## config.mk

```make
export PLATFORM = asap7
export DESIGN_NAME = branch_resolve
export DESIGN_NICKNAME = d
export VERILOG_FILES = /design/src/rtl/branch_resolve_pkg.sv /design/src/rtl/branch_resolve_cond_eval.sv /design/src/rtl/branch_resolve.sv
export SDC_FILE = /design/constraint.sdc
export NUM_CORES = 1
export LEC_CHECK = 0
export BUFFER_PORTS_ARGS = -buffer_cell BUFx2_ASAP7_75t_R
export CELL_PAD_IN_SITES_DETAIL_PLACEMENT = 2
export CELL_PAD_IN_SITES_GLOBAL_PLACEMENT = 2
export CORE_AREA = 0.5 0.5 16.6 16.8
export CORNER = BC
export CTS_CLUSTER_SIZE = 12
export DETAILED_ROUTE_END_ITERATION = 10
export DIE_AREA = 0 0 17.1 17.3
export PLACE_DENSITY_LB_ADDON = 0.1
export SETUP_SLACK_MARGIN = 15.0
export SYNTH_ARGS = -nofsm -noshare
export SYNTH_HDL_FRONTEND = slang
export SYNTH_SLANG_ARGS = --single-unit
```

## constraint.sdc

```tcl
# times in ps, capacitances in fF
create_clock -name clk -period 400 [get_ports clk]
set_input_delay 80 -clock clk [delete_from_list [all_inputs] [get_ports clk]]
set_output_delay 80 -clock clk [all_outputs]
set_load 2 [all_outputs]
```

## src/rtl/branch_resolve_pkg.sv

```systemverilog
// Shared types for the branch resolution unit: condition codes, FSM states,
// the packed {N,Z,C,V} flag layout and the sequential PC increment.
package branch_resolve_pkg;

   typedef enum logic [3:0] {
      COND_EQ = 4'd0,
      COND_NE = 4'd1,
      COND_CS = 4'd2,
      COND_CC = 4'd3,
      COND_MI = 4'd4,
      COND_PL = 4'd5,
      COND_VS = 4'd6,
      COND_VC = 4'd7,
      COND_HI = 4'd8,
      COND_LS = 4'd9,
      COND_GE = 4'd10,
      COND_LT = 4'd11,
      COND_GT = 4'd12,
      COND_LE = 4'd13,
      COND_AL = 4'd14,
      COND_NV = 4'd15
   } cond_e;

   typedef enum logic [1:0] {
      ST_IDLE,
      ST_REDIRECT,
      ST_FLUSH
   } state_e;

   typedef struct packed {
      logic n;
      logic z;
      logic c;
      logic v;
   } flags_t;

   localparam logic [31:0] PC_INCR = 32'd4;
   localparam logic [15:0] CNT_MAX = 16'hFFFF;

endpackage

```

## src/rtl/branch_resolve_cond_eval.sv

```systemverilog
// Combinational condition-code evaluator: maps a 4-bit condition and the
// NZCV flags to a taken/not-taken decision.
module cond_eval
   import branch_resolve_pkg::*;
(
   input  logic [3:0] cond_i,
   input  flags_t     flags_i,
   output logic       taken_o
);

   always_comb begin
      taken_o = 1'b0;
      case (cond_e'(cond_i))
         COND_EQ: taken_o = flags_i.z;
         COND_NE: taken_o = ~flags_i.z;
         COND_CS: taken_o = flags_i.c;
         COND_CC: taken_o = ~flags_i.c;
         COND_MI: taken_o = flags_i.n;
         COND_PL: taken_o = ~flags_i.n;
         COND_VS: taken_o = flags_i.v;
         COND_VC: taken_o = ~flags_i.v;
         COND_HI: taken_o = flags_i.c & ~flags_i.z;
         COND_LS: taken_o = ~flags_i.c | flags_i.z;
         COND_GE: taken_o = (flags_i.n == flags_i.v);
         COND_LT: taken_o = (flags_i.n != flags_i.v);
         COND_GT: taken_o = ~flags_i.z & (flags_i.n == flags_i.v);
         COND_LE: taken_o = flags_i.z | (flags_i.n != flags_i.v);
         COND_AL: taken_o = 1'b1;
         default: taken_o = 1'b0;
      endcase
   end

endmodule

```

## src/rtl/branch_resolve.sv

```systemverilog
// Branch resolution unit: NZCV flag register, condition evaluation, redirect
// handshake to fetch and timed flush. Optional macro: BRANCH_FLAG_BYPASS_EN.
module branch_resolve
   import branch_resolve_pkg::*;
#(
   parameter int unsigned FLUSH_CYCLES = 2
) (
   input  logic        clk,
   input  logic        reset,
   input  logic        flags_we,
   input  logic        Z,
   input  logic        V,
   input  logic        C,
   input  logic        N,
   input  logic        br_valid,
   output logic        br_ready,
   input  logic [3:0]  br_cond,
   input  logic [31:0] br_pc,
   input  logic [31:0] br_offset,
   output logic        redirect_valid,
   input  logic        redirect_ready,
   output logic [31:0] redirect_pc,
   output logic        flush,
   output logic [3:0]  flags_q,
   output logic [15:0] taken_cnt
);

   state_e      state_q, state_d;
   logic [3:0]  fcnt_q, fcnt_d;
   logic [31:0] target_q, target_d;
   logic [15:0] taken_cnt_q, taken_cnt_d;
   flags_t      flag_reg_q, flag_reg_d;
   flags_t      flags_in;
   flags_t      eval_flags;
   logic        taken;
   logic [31:0] target_calc;

   assign flags_in = '{n: N, z: Z, c: C, v: V};

`ifdef BRANCH_FLAG_BYPASS_EN
   // Forward the incoming flags when they are written on the accepting edge.
   assign eval_flags = flags_we ? flags_in : flag_reg_q;
`else
   assign eval_flags = flag_reg_q;
`endif

   cond_eval u_cond_eval (
      .cond_i  (br_cond),
      .flags_i (eval_flags),
      .taken_o (taken)
   );

   assign target_calc = br_pc + PC_INCR + (br_offset << 2);
   assign flag_reg_d  = flags_we ? flags_in : flag_reg_q;

   always_comb begin
      state_d     = state_q;
      fcnt_d      = fcnt_q;
      target_d    = target_q;
      taken_cnt_d = taken_cnt_q;
      case (state_q)
         ST_IDLE: begin
            if (br_valid && taken) begin
               state_d     = ST_REDIRECT;
               target_d    = target_calc;
               taken_cnt_d = (taken_cnt_q == CNT_MAX) ? taken_cnt_q : taken_cnt_q + 16'd1;
            end
         end
         ST_REDIRECT: begin
            if (redirect_ready) begin
               if (FLUSH_CYCLES == 0) begin
                  state_d = ST_IDLE;
               end else begin
                  state_d = ST_FLUSH;
                  fcnt_d  = 4'(FLUSH_CYCLES);
               end
            end
         end
         ST_FLUSH: begin
            fcnt_d = fcnt_q - 4'd1;
            if (fcnt_q == 4'd1) begin
               state_d = ST_IDLE;
            end
         end
         default: state_d = ST_IDLE;
      endcase
   end

   always_ff @(posedge clk or posedge reset) begin
      if (reset) begin
         state_q     <= ST_IDLE;
         fcnt_q      <= '0;
         target_q    <= '0;
         taken_cnt_q <= '0;
         flag_reg_q  <= '0;
      end else begin
         state_q     <= state_d;
         fcnt_q      <= fcnt_d;
         target_q    <= target_d;
         taken_cnt_q <= taken_cnt_d;
         flag_reg_q  <= flag_reg_d;
      end
   end

   assign br_ready       = (state_q == ST_IDLE);
   assign redirect_valid = (state_q == ST_REDIRECT);
   assign flush          = (state_q != ST_IDLE);
   assign redirect_pc    = target_q;
   assign flags_q        = flag_reg_q;
   assign taken_cnt      = taken_cnt_q;

endmodule

```

## After elaboration in Yosys (flattened, before gate mapping)

Index checks and enable logic that the tools add are counted.

- Output and inout bits: 55
- Word-level logic and storage cells: 60
- Flip-flop bits (word level): 58
- Input bits: 77

- Bitwise operators: 9
- Equality and inequality tests: 23
- Muxes and demuxes: 7
- Reduce and logical (&&, ||, !) cells: 9
- $add $sub $neg: 4

Operators by type and width:

| kind | number |
|---|---|
| $add 32x3->32 const B | 1 |
| $add 32x32->32 | 1 |
| $eq 4x4->1 const B | 7 |
| $add 16x1->16 const B | 1 |
| $eq 16x16->1 const B | 1 |
| $eq 4x3->1 const B | 4 |
| $pmux 1 s15 | 1 |
| $eq 4x1->1 const B | 2 |
| $eq 4x2->1 const B | 2 |
| $pmux 4 s2 | 1 |
| $mux 2 | 3 |
| $pmux 2 s3 | 1 |
| $reduce_and 3->1 | 2 |
| $not 1->1 | 5 |
| $logic_not 4->1 | 1 |
| $mux 4 | 1 |
| $ne 2x1->1 const B | 2 |
| $reduce_and 2->1 | 2 |
| $reduce_bool 2->1 | 2 |
| $sub 4x1->4 const B | 1 |
| $and 1x1->1 | 2 |
| $eq 2x1->1 const B | 1 |
| $eq 2x2->1 const B | 1 |
| $logic_not 2->1 | 1 |
| 5 further kinds | 6 |

## Longest topological paths before layout

Gate-level depths: netlist of run 1.

- Depth in word-level cells: 6
- Depth in mapped cells: 11

## Modules after synthesis

A second synthesis of run 1 with hierarchy kept.

- Cell total of the unflattened synthesis: 602
- Area, all modules: 79.344 um^2

Modules (own cells, without submodules):

| module | instances | sequential area each (um^2) | cells each | area each (um^2) |
|---|---|---|---|---|
| branch_resolve | 1 | 21.987 | 584 | 77.668 |
| cond_eval | 1 | 0.000 | 18 | 1.677 |

## Worst setup path after synthesis of run 1

Ideal clock, no wire load.

- Kind: input to register
- Start: in br_pc[5]
- End: reg target_q[27] (netlist: redirect_pc[27])
- Path buffers: 0
- Stages: 10
- Data required time: 385.3 ps
- Path slack: 73.6 ps
- Arrival: 311.6 ps
- Cells stage by stage: AND2x2 -> FAx1 -> INVx1 -> OA211x2 -> OA33x2 -> OR2x2 -> AO221x1 -> AOI211x1 -> OA21x2 -> OA31x2

- Cells in the longest elaborated chain, start to end: 2

Ends and longest elaborated chain:

| what | line | text |
|---|---|---|
| start, declared | branch_resolve.sv:18 | `input logic [31:0] br_pc,` |
| $add 32x3->32 | branch_resolve.sv:53 | `assign target_calc = br_pc + PC_INCR + (br_offset << 2);` |
| $add 32x32->32 | branch_resolve.sv:53 |  |
| end signal, assigned | branch_resolve.sv:99 | `target_q <= target_d;` |
| end, declared | branch_resolve.sv:30 | `logic [31:0] target_q, target_d;` |

No other way between the ends.
A chain may end at the register's enable or synchronous reset.

## Worst setup path in the final report of run 1

- Start: reg taken_cnt_q[1] (netlist: taken_cnt[1])
- End: reg taken_cnt_q[4] (netlist: taken_cnt[4])

- Cells in the longest elaborated chain, start to end: 3

Ends and longest elaborated chain:

| what | line | text |
|---|---|---|
| start, declared | branch_resolve.sv:31 | `logic [15:0] taken_cnt_q, taken_cnt_d;` |
| start signal, assigned | branch_resolve.sv:100 | `taken_cnt_q <= taken_cnt_d;` |
| branches (longest 3 deep; another with $add 16x1->16) | -- |  |

Several ways; the timed one is not identified.

==> out/results.ini, run 1 <==
[outcome]
outcome=completed

[timing]
setup-violations-final=0
slew_headroom=0.405
fmax_mhz=2900
worst_pin_slew_ps=190
rsz0062_at_grt=false
whs_ps=45.3
finalSetupTns_ps=0
fin_crit_ps=345
hold_viol_final=0
fin_crit_sh=0.862
final_max_slew_viol_count=0
final.setup_skew_ps=2.47

[synth]
synth_cells=747
synth_area_um2=94.6
avgSynthCellArea_um2=0.127
seq_area_frac_synth=0.233
ys.warnings.count=1
yosys_register_bits=58
yosysUniqueCellTypes=41

[clock_network]
tritoncts=done
clk_path_buf_depth=2
cts_root_buf=BUFx4
cts_hold_buf=0
htreeDepth=3
cts_resized=0
clkSinkCount=58
numCtsBuffers=9
postCtsSetupRepairBufs=0
insertion_delay_ps=45
path_clk_slew_ps=16

[worst_setup_path]
endpoint_kind=flip-flop
critPathMaxFanout=14
regToRegStartpoint=taken_cnt[1]$_DFFE_PP0P_
path_cells=OR5x1, OR3x2, OR5x1, OR4x1, OR2x2, OAI21x1, OR5x1, XNOR2x2
r2r_cells=8
cpMostUsedCell=OR5x1
r2r-end=taken_cnt[4]$_DFFE_PP0P_
cp_slowest_stage_delay_ps=57
slowest_stage=DFFASRHQNx1
crit_path_start_kind=flip-flop
cp_data_arrival_time_ps=377
path_class=flip-flop to flip-flop
path_buf_inv=0
crit_family=simple AND/OR/NAND/NOR gates
r2r_slack_ps=55
cp.required_ps=433

[route]
dr_wl_m4_um=76
drt_iter0_markers=106
m3_wirelength_mm=1.10
vias=7024
drtAntennaViolNets=0
wl_m2_um=909
drc=0
drt-total-wl_mm=2.14
drt_first_pass_iters=4
vias_per_cell=6.80
wire_per_inst_um=2.07

[worst_hold_path]
hold_start=taken_cnt[15]$_DFFE_PP0P_
holdPathStages=1
holdPathEnd=taken_cnt[15]$_DFFE_PP0P_
hold_class=flip-flop to flip-flop

[grt]
overflow=0
grt_usage=0.0867
grt_pass1_wl_mm=3.44
grt_max_degree=59
grt_pass1_vias=7207

[final_layout]
diodes=0
design_area_um2=109
final_common_cell=BUFx2
drive_gt1_frac=0.463
nets=988
layout_common_cells=BUFx2, AND2x2, XNOR2x2, INVx1
fillers=1697
syn2layout_area_growth_pct=15.3

[floorplan]
die_h_um=17.3
die-area_um2=296
core_um2=260
fp.dieW_um=17.1
initial_core_util=0.364
pin_count=132
std_cell_rows=60

[place]
dpl.hpwl_mm=1.79
numPortBuffers=129
placed_area_um2=107
gp_congestion=0.564

[run]
cap_violations=0

[pwr]
p_leak_nw=67.9
ir_worst_vdd_mv=4.70
powerDensity_mw_per_mm2=11400

[per-stage QoR]
step	power (W)	worst slack, ps	std cells	utilization
floorplan	0.000927	73.6	804	-
global placement	0.00108	42.5	1018	0.414
detailed placement	0.00109	41.4	1018	0.414
CTS	0.00126	55.8	1033	0.419
global route	0.00129	47.4	1033	0.419
finish	0.00124	55.1	1033	0.419
[final cells by class]
cell class / instances / area [µm²] / area share
clock buffers: 11 / 1.22 / 0.0112
repair buffers: 132 / 9.72 / 0.0892
tie cells: 58 / 2.54 / 0.0233
inverters: 80 / 3.51 / 0.0322
flip-flops and latches: 58 / 22.0 / 0.202
clock inverters: 4 / 0.321 / 0.00294
well taps: 120 / 3.50 / 0.0321
multi-input cells: 570 / 66.2 / 0.607
[routing by layer]
layer  up-vias  part of all wire  global-route usage
M4          81             0.036              0.0130
M3         232              0.51               0.188
M6           0                 0                   0
M1        2799                 -                   -
M2        3912              0.42               0.200
M5           0             0.025              0.0176
M7           -                 0                   0
[synth_stat cells]
| cell type | number | share of area |
|---|---|---|
| DFFASRHQNx1 | 58 | 0.23 |
| AO31x2 | 2 | 0.0049 |
| XNOR2x1 | 7 | 0.013 |
| TIEHIx1 | 1 | 0.00046 |
| AND3x1 | 40 | 0.037 |
| BUFx6f | 1 | 0.0015 |
| OR4x1 | 11 | 0.012 |
| OAI22x1 | 2 | 0.0031 |
| AO22x1 | 11 | 0.015 |
| AND2x2 | 83 | 0.077 |
| OR4x2 | 3 | 0.0037 |
| NOR3x1 | 8 | 0.014 |
| MAJx2 | 15 | 0.021 |
| AO221x1 | 11 | 0.017 |
| OA211x2 | 12 | 0.015 |
| INVx1 | 80 | 0.037 |
| NAND3x1 | 8 | 0.014 |
| NAND2x1 | 45 | 0.042 |
| XNOR2x2 | 82 | 0.14 |
| XOR2x2 | 20 | 0.034 |
| OR2x2 | 11 | 0.010 |
| OA22x2 | 10 | 0.015 |
| OA33x2 | 2 | 0.0031 |
| OR3x4 | 3 | 0.0042 |
| FAx1 | 2 | 0.0043 |
| OR3x2 | 3 | 0.0032 |
| BUFx2 | 37 | 0.029 |
| AND4x1 | 9 | 0.0097 |
| AOI21x1 | 8 | 0.0099 |
| AND5x1 | 1 | 0.0012 |
| OAI21x1 | 16 | 0.020 |
| OR5x1 | 4 | 0.0049 |
| AOI221x1 | 1 | 0.0022 |
| NOR2x1 | 20 | 0.019 |
| AO21x1 | 52 | 0.048 |
| AOI22x1 | 4 | 0.0062 |
| AO32x1 | 4 | 0.0049 |
| OR3x1 | 25 | 0.023 |
| OA21x2 | 22 | 0.024 |
| OA31x2 | 7 | 0.016 |
| AOI211x1 | 6 | 0.011 |
[state kept, by name, summed over array words and instances (netlist names)]
name,flops
fcnt_q,4
flags_q,4
redirect_pc,32
state_q,2
taken_cnt,16
[how the worst max path moves through the flow]
stage	from	end	cells after the start
6_report	taken_cnt[1]$_DFFE_PP0P_	taken_cnt[4]$_DFFE_PP0P_	8
5_1_grt	taken_cnt[1]$_DFFE_PP0P_	taken_cnt[4]$_DFFE_PP0P_	8
4_1_cts	taken_cnt[1]$_DFFE_PP0P_	taken_cnt[4]$_DFFE_PP0P_	8
3_5_place_dp	br_offset[3]	redirect_pc[27]$_DFFE_PP0P_	11
3_3_place_gp	br_offset[3]	redirect_pc[27]$_DFFE_PP0P_	11
2_1_floorplan	br_pc[5]	redirect_pc[27]$_DFFE_PP0P_	10
[cells by family (layout without fill, tap and decap cells)]
logic type	Yosys count	after routing	synth area share
and+or+nand+nor	274	274	0.273
buffers and inverters	118	227	0.0671
xor gates and xnor gates	109	109	0.186
adders and majority gates	17	17	0.0251
AOI/OAI and AO/OA	170	170	0.216
DFF	58	58	0.233
other	1	58	0.000463
[power by group]
group	switching [W]	total (W)	internal (W)
registers	0.0000462	0.000366	0.000319
clock network	0.0000834	0.000162	0.0000789
logic	0.000343	0.000714	0.000371
total	0.000473	0.00124	0.000770
Note: power is estimated with default switching activity, not from simulation.
==> inputs of run 2 (changes only) <==
--- a/config.mk
+++ b/config.mk
@@ -8,13 +8,15 @@
 export BUFFER_PORTS_ARGS = -buffer_cell BUFx2_ASAP7_75t_R
 export CELL_PAD_IN_SITES_DETAIL_PLACEMENT = 2
 export CELL_PAD_IN_SITES_GLOBAL_PLACEMENT = 2
-export CORE_AREA = 0.5 0.5 16.6 16.8
+export CORE_AREA = 1.2 1.2 15.6 15.8
 export CORNER = BC
 export CTS_CLUSTER_SIZE = 12
 export DETAILED_ROUTE_END_ITERATION = 10
-export DIE_AREA = 0 0 17.1 17.3
+export DIE_AREA = 0 0 16.8 17
 export PLACE_DENSITY_LB_ADDON = 0.1
 export SETUP_SLACK_MARGIN = 15.0
 export SYNTH_ARGS = -nofsm -noshare
 export SYNTH_HDL_FRONTEND = slang
+export SYNTH_HIERARCHICAL = 1
+export SYNTH_MINIMUM_KEEP_SIZE = 0
 export SYNTH_SLANG_ARGS = --single-unit
==> constraint.sdc (replaced) <==
# times in ps, capacitances in fF
create_clock -name clk -period 405 [get_ports clk]
set_input_delay 81 -clock clk [delete_from_list [all_inputs] [get_ports clk]]
set_output_delay 81 -clock clk [all_outputs]
set_load 2 [all_outputs]
==> out/results.ini, run 2 <==
[outcome]
outcome=completed  ; unchanged

[timing]
finalSetupTns_ps=0  ; unchanged
fin_crit_sh=0.779
final.setup_skew_ps=2.65  ; was 2.47 ps
setup_slack_ps=89.7  ; was 55.1 ps
setup-violations-final=0  ; unchanged
hold_viol_final=0  ; unchanged
slew_headroom=0.370  ; was 0.405
worst_pin_slew_ps=201  ; was 190 ps
rsz0062_at_grt=false  ; unchanged
final_max_slew_viol_count=0  ; unchanged
fmax_mhz=3170
fin_crit_ps=315

[worst_hold_path]
hold_start=taken_cnt[15]$_DFFE_PP0P_  ; unchanged
holdPathEnd=taken_cnt[15]$_DFFE_PP0P_  ; unchanged
holdPathStages=1  ; unchanged
hold_class=flip-flop to flip-flop  ; unchanged

[route]
drtAntennaViolNets=0  ; unchanged
drc=0  ; unchanged
drt_first_pass_iters=4  ; unchanged
vias_per_cell=6.65  ; was 6.80
drt_iter0_markers=75  ; was 106
drt-total-wl_mm=1.87  ; was 2.14 mm
wire_per_inst_um=2.07  ; about the same
vias=5996  ; was 7024

[synth]
async_flop_share=1.00  ; unchanged
yosysMostFrequentCell=INVx1  ; was AND2x2
avgSynthCellArea_um2=0.132  ; was 0.127 µm²
seq_area_frac_synth=0.277  ; was 0.233
yosysUniqueCellTypes=44  ; was 41
synth_top_area_share=0.277  ; was 0.233
post_synth_most_frequent_cells=INVx1, AND2x2, DFFASRHQNx1  ; was AND2x2, XNOR2x2, INVx1
synth_comb_area_leader=simple AND/OR/NAND/NOR gates  ; unchanged
synthSimpleGateAreaFrac=0.236  ; was 0.273
synth_compound_area_frac=0.205  ; was 0.216
synth_cells=602  ; was 747
synth_top_flop_cell=DFFASRHQNx1  ; unchanged
synth.area.top_cells=DFFASRHQNx1, XNOR2x2, XOR2x2  ; was DFFASRHQNx1, XNOR2x2, AND2x2
synth-adder-area-share=0.0316  ; was 0.0251
ys.warnings.count=33  ; was 1
synthXorXnorAreaFrac=0.197  ; was 0.186
synth_area_um2=79.3  ; was 94.6 µm²
yosys_register_bits=58  ; unchanged
synth_largest_area_cell=DFFASRHQNx1  ; unchanged

[final_layout]
seq_area_um2=22.0  ; unchanged
largest_register_ffs=32  ; unchanged
final_common_cell=BUFx2  ; unchanged
drive_gt1_frac=0.484  ; was 0.463
syn2layout_area_growth_pct=20.3  ; was 15.3%
diodes=0  ; unchanged
nets=869  ; was 988
fillers=1403  ; was 1697
layout_common_cells=BUFx2, INVx1, AND2x2, DFFASRHQNx1, TIEHIx1  ; was BUFx2, AND2x2, XNOR2x2, INVx1
multi_input_area_um2=53.1  ; was 66.2 µm²

[pwr]
powerDensity_mw_per_mm2=13000  ; was 11400 mW/mm²
power_frac_seq=0.309  ; was 0.294
p_int_w=0.000774  ; was 0.000770 W
clock_power_share=0.147  ; was 0.131
combPwrFrac=0.544  ; was 0.575
ir_worst_vdd_mv=3.29  ; was 4.70 mV
p_leak_nw=59.1  ; was 67.9 nW
swShare=0.376  ; was 0.380
p_sw_w=0.000467  ; was 0.000473 W

[worst_setup_path]
path_cells=BUFx2, AND2x2, FAx1, INVx1, OA211x2, OA211x2, OA211x2, OA21x2, AO221x1, XOR2x2, AO21x1  ; was OR5x1, OR3x2, OR5x1, OR4x1, OR2x2, OAI21x1, OR5x1, XNOR2x2
endpoint_kind=flip-flop  ; unchanged
critPathMaxFanout=5  ; was 14
path_class=input pin to flip-flop  ; was flip-flop to flip-flop
cp.required_ps=436  ; was 433 ps
cp-startpoint=br_offset[3]  ; was taken_cnt[1]$_DFFE_PP0P_
crit_path_start_kind=input pin  ; was flip-flop
r2r_slack_ps=91  ; was 55 ps
cpMostUsedCell=OA211x2  ; was OR5x1
crit_family=compound AO/OA/AOI/OAI gates  ; was simple AND/OR/NAND/NOR gates
slowest_stage=FAx1  ; was DFFASRHQNx1
path_buf_inv=2  ; was 0
cp_data_arrival_time_ps=346  ; was 377 ps
regToRegStartpoint=flags_q[3]$_DFFE_PP0P_  ; was taken_cnt[1]$_DFFE_PP0P_
cp_slowest_stage_delay_ps=37  ; was 57 ps
r2r-end=taken_cnt[15]$_DFFE_PP0P_  ; was taken_cnt[4]$_DFFE_PP0P_
r2r_cells=12  ; was 8

[clock_network]
clkSinkCount=58  ; unchanged
cts_hold_buf=0  ; unchanged
numCtsBuffers=9  ; unchanged
path_clk_slew_ps=17  ; was 16 ps
postCtsSetupRepairBufs=0  ; unchanged
cts_resized=0  ; unchanged
clk_path_buf_depth=2  ; unchanged
htreeDepth=3  ; unchanged
cts_root_buf=BUFx4  ; unchanged
tritoncts=done  ; unchanged
insertion_delay_ps=46  ; was 45 ps

[floorplan]
core_um2=205  ; was 260 µm²
fp.dieW_um=16.8  ; was 17.1 µm
die_h_um=17  ; was 17.3 µm
pin_count=132  ; unchanged
die-area_um2=286  ; was 296 µm²
std_cell_rows=53  ; was 60
initial_core_util=0.387  ; was 0.364

[place]
dp_slack_ps=46.0  ; was 41.4 ps
gp_congestion=0.560  ; was 0.564
numPortBuffers=129  ; unchanged
dpl.hpwl_mm=1.56  ; was 1.79 mm

[grt]
grt_usage=0.0794  ; was 0.0867
grt_pass1_wl_mm=3.00  ; was 3.44 mm
overflow=0  ; unchanged
grt_max_degree=59  ; unchanged
grt_pass1_vias=6276  ; was 7207

[run]
cap_violations=0  ; unchanged

[run 2: cell type report]
class | instances | share of cell area
Sequential cell | 58 | 0.230
Clock buffer | 11 | 0.0145
Timing Repair Buffer | 132 | 0.101
Multi-Input combinational cell | 455 | 0.556
Tap cell | 106 | 0.0324
Clock inverter | 5 | 0.00443
Tie cell | 58 | 0.0266
Inverter | 76 | 0.0350
[run 2: how the worst max path moves through the flow]
stage	to	cells after the start
2_1_floorplan	redirect_pc[25]$_DFFE_PP0P_	10
6_report	redirect_pc[25]$_DFFE_PP0P_	11
4_1_cts	taken_cnt[15]$_DFFE_PP0P_	12
3_3_place_gp	redirect_pc[25]$_DFFE_PP0P_	11
3_5_place_dp	redirect_pc[23]$_DFFE_PP0P_	11
5_1_grt	taken_cnt[15]$_DFFE_PP0P_	12
[run 2: metrics by stage]
| stage | total power (W) | cells | hold slack [ps] | util | instance area (µm²) |
|---|---|---|---|---|---|
| final | 0.00124 | 901 | 40.3 | 0.466 | 95.5 |
| after global routing | 0.00129 | 901 | 42.0 | 0.466 | 95.5 |
| after CTS | 0.00125 | 901 | 40.6 | 0.466 | 95.5 |
| after detailed placement | 0.00107 | 885 | 40.3 | 0.457 | 93.7 |
| after global placement | 0.00106 | 885 | 39.7 | 0.457 | 93.7 |
| after floorplan | 0.000899 | 659 | 37.8 | - | 81.8 |
[run 2: kinds of logic (layout without fill, tap and decap cells)]
group | count (synthesis) | after routing
other | 1 | 58
AO/OA/AOI/OAI | 142 | 142
adder cells (fa/ha/maj) | 18 | 18
flip-flops | 58 | 58
buffers and inverters | 88 | 224
AND/OR/NAND/NOR | 199 | 199
XOR/XNOR | 96 | 96
[run 2: routing by layer]
metal,track usage,up-vias,wire length (µm)
M3,0.171,242,935
M7,0,-,0
M2,0.173,3308,754
M6,0,0,0
M5,0.0265,0,86
M1,-,2362,-
M4,0.0141,84,93
[run 2: power by group through the flow]
stage | Clock (W) | Combinational, W | Sequential [W]
floorplan | 0 | 0.000524 | 0.000375
global placement | 0 | 0.000675 | 0.000387
detailed placement | 0 | 0.000683 | 0.000390
CTS | 0.000185 | 0.000685 | 0.000384
global route | 0.000193 | 0.000712 | 0.000389
finish | 0.000182 | 0.000675 | 0.000383
==> inputs of run 3 (changes only) <==
--- a/config.mk
+++ b/config.mk
@@ -8,11 +8,11 @@
 export BUFFER_PORTS_ARGS = -buffer_cell BUFx2_ASAP7_75t_R
 export CELL_PAD_IN_SITES_DETAIL_PLACEMENT = 2
 export CELL_PAD_IN_SITES_GLOBAL_PLACEMENT = 2
-export CORE_AREA = 1.2 1.2 15.6 15.8
+export CORE_AREA = 1.2 1.2 16.9 17.1
 export CORNER = BC
 export CTS_CLUSTER_SIZE = 12
 export DETAILED_ROUTE_END_ITERATION = 10
-export DIE_AREA = 0 0 16.8 17
+export DIE_AREA = 0 0 18.1 18.3
 export PLACE_DENSITY_LB_ADDON = 0.1
 export SETUP_SLACK_MARGIN = 15.0
 export SYNTH_ARGS = -nofsm -noshare
==> constraint.sdc (replaced) <==
# times in ps, capacitances in fF
create_clock -name clk -period 275 [get_ports clk]
set_input_delay 55 -clock clk [delete_from_list [all_inputs] [get_ports clk]]
set_output_delay 55 -clock clk [all_outputs]
set_load 2 [all_outputs]
==> out/results.ini, run 3 (synthesis results as in run 2) <==
[outcome]
outcome=finished, violations left  ; was completed
failed_checks=setup timing

[grt]
overflow=0  ; unchanged
grt_max_degree=34  ; was 59
grt_pass1_wl_mm=3.22  ; was 3.00 mm
grt_usage=0.0736  ; was 0.0794
grt_pass1_vias=6530  ; was 6276

[floorplan]
std_cell_rows=58  ; was 53
core_um2=244  ; was 205 µm²
fp.dieW_um=18.1  ; was 16.8 µm
initial_core_util=0.325  ; was 0.387
pin_count=132  ; unchanged
die-area_um2=331  ; was 286 µm²
die_h_um=18.3  ; was 17 µm

[route]
drt_iter0_markers=120  ; was 75
wire_per_inst_um=2.09  ; was 2.07 µm
drc=0  ; unchanged
drt-total-wl_mm=2.06  ; was 1.87 mm
vias_per_cell=6.42  ; was 6.65
vias=6342  ; was 5996
drtAntennaViolNets=0  ; unchanged
drt_first_pass_iters=3  ; was 4

[clock_network]
cts_root_buf=BUFx4  ; unchanged
clk_path_buf_depth=2  ; unchanged
path_clk_slew_ps=15  ; was 17 ps
htreeDepth=3  ; unchanged
cts_hold_buf=0  ; unchanged
numCtsBuffers=9  ; unchanged
insertion_delay_ps=46  ; about the same
clkSinkCount=58  ; unchanged
tritoncts=done  ; unchanged

[final_layout]
drive_gt1_frac=0.538  ; was 0.484
design_area_um2=105  ; was 95.5 µm²
final_common_cell=BUFx2  ; unchanged
layout_common_cells=BUFx2, INVx1, BUFx3  ; was BUFx2, INVx1, AND2x2, DFFASRHQNx1, TIEHIx1
diodes=0  ; unchanged
syn2layout_area_growth_pct=32.5  ; was 20.3%
largest_register_ffs=32  ; unchanged
nets=947  ; was 869

[worst_setup_path]
regToRegStartpoint=flags_q[0]$_DFFE_PP0P_  ; was flags_q[3]$_DFFE_PP0P_
r2r-end=taken_cnt[15]$_DFFE_PP0P_  ; unchanged
cp.required_ps=307  ; was 436 ps
critPathMaxFanout=3  ; was 5
endpoint=taken_cnt[15]$_DFFE_PP0P_  ; was redirect_pc[25]$_DFFE_PP0P_
r2r_cells=12  ; unchanged
cp-startpoint=flags_q[0]$_DFFE_PP0P_  ; was br_offset[3]
path_class=flip-flop to flip-flop  ; was input pin to flip-flop
r2r_slack_ps=-8  ; was 91 ps
cp_data_arrival_time_ps=315  ; was 346 ps
crit_path_start_kind=flip-flop  ; was input pin
endpoint_kind=flip-flop  ; unchanged

[place]
placed_area_um2=99.7  ; was 93.7 µm²
numPortBuffers=129  ; unchanged
dpl.hpwl_mm=1.70  ; was 1.56 mm
gp_congestion=0.549  ; was 0.560

[run]
cap_violations=0  ; unchanged

[timing]
slew_headroom=0.678  ; was 0.370
final.setup_skew_ps=2.75  ; was 2.65 ps
fmax_mhz=3530
rsz0062_at_grt=true  ; was false
fin_crit_sh=1.03
setup_slack_ps=-8.36  ; was 89.7 ps
worst_pin_slew_ps=103  ; was 201 ps
final_max_slew_viol_count=0  ; unchanged
setup-violations-final=4  ; was 0
fin_crit_ps=283
hold_viol_final=0  ; unchanged

[pwr]
p_int_w=0.00125  ; was 0.000774 W
powerDensity_mw_per_mm2=18700  ; was 13000 mW/mm²
swShare=0.363  ; was 0.376
p_leak_nw=68.8  ; was 59.1 nW
p_sw_w=0.000714  ; was 0.000467 W
combPwrFrac=0.578  ; was 0.544
ir_worst_vdd_mv=5.75  ; was 3.29 mV
p_total_w=0.00197  ; was 0.00124 W
power_frac_seq=0.284  ; was 0.309
clock_power_share=0.137  ; was 0.147

[worst_hold_path]
hold_class=input pin to flip-flop  ; was flip-flop to flip-flop

## run 3: changes by cell type in the layout (fill, tap and decap cells not counted), sizes merged
cell,previous run,this run
INV,81,77
BUF,143,224
## run 3: layout make-up
class / instances / area (µm²)
multi-input cells: 455 / 54.1
fillers: 1567 / 139
clock buffers: 14 / 1.71
well taps: 116 / 3.38
tie cells: 58 / 2.54
clock inverters: 1 / 0.0729
repair buffers: 210 / 18.0
inverters: 76 / 3.37
flip-flops and latches: 58 / 22.0
## run 3: worst min path at each step
stage	from	to	slack [ps]	cells past startpoint
floorplan	taken_cnt[15]$_DFFE_PP0P_	taken_cnt[15]$_DFFE_PP0P_	38	1
global placement	taken_cnt[15]$_DFFE_PP0P_	taken_cnt[15]$_DFFE_PP0P_	40	1
detailed placement	taken_cnt[15]$_DFFE_PP0P_	taken_cnt[15]$_DFFE_PP0P_	40	1
CTS	Z	flags_q[2]$_DFFE_PP0P_	26	4
global route	Z	flags_q[2]$_DFFE_PP0P_	26	4
finish	Z	flags_q[2]$_DFFE_PP0P_	28	4
## run 3: worst max-delay path, cell delays in order (launching register included)
cell,delay [ps]
DFFASRHQNx1,43
INVx2,10
XNOR2x1,17
AND4x2,26
OR4x1,12
OA21x2,17
XOR2x1,21
AND3x4,23
AND3x4,21
NAND3x2,9
OR5x1,36
OR3x1,24
NAND2x1,8
## run 3: repair_timing
| action | CTS | global route |
|---|---|---|
| setup buffers | 4 | 12 |
| resized for setup | 17 | 31 |
| gates cloned | 0 | 2 |
| hold endpoints to repair | 0 | 0 |
| pin swaps | 16 | 22 |
| setup endpoints to repair | 35 | 41 |
## run 3: metal layers
metal,up-vias,wire (µm),track usage,share of wire
M7,-,0,0,0
M1,2512,-,-,-
M2,3534,840,0.161,0.41
M4,76,109,0.0172,0.053
M6,0,0,0,0
M5,0,73,0.0209,0.035
M3,220,1040,0.157,0.50
## run 3: through the flow
step | setup WS (ps) | TNS [ps] | cells | util | hold WS (ps)
finish | -8.36 | -22.2 | 988 | 0.430 | 27.9
global route | -15.4 | -84.8 | 988 | 0.430 | 25.6
CTS | -8.04 | -19.7 | 974 | 0.419 | 26.3
detailed placement | -46.0 | -828 | 955 | 0.408 | 39.8
global placement | -44.5 | -753 | 955 | 0.408 | 39.7
floorplan | -37.0 | -402 | 659 | - | 37.8
## run 3: power by group through the flow
stage | combinational, W | clock (W) | sequential, W
global placement | 0.00106 | 0 | 0.000565
global route | 0.00120 | 0.000284 | 0.000566
CTS | 0.00109 | 0.000275 | 0.000560
finish | 0.00114 | 0.000270 | 0.000559
floorplan | 0.000778 | 0 | 0.000552
detailed placement | 0.00108 | 0 | 0.000568
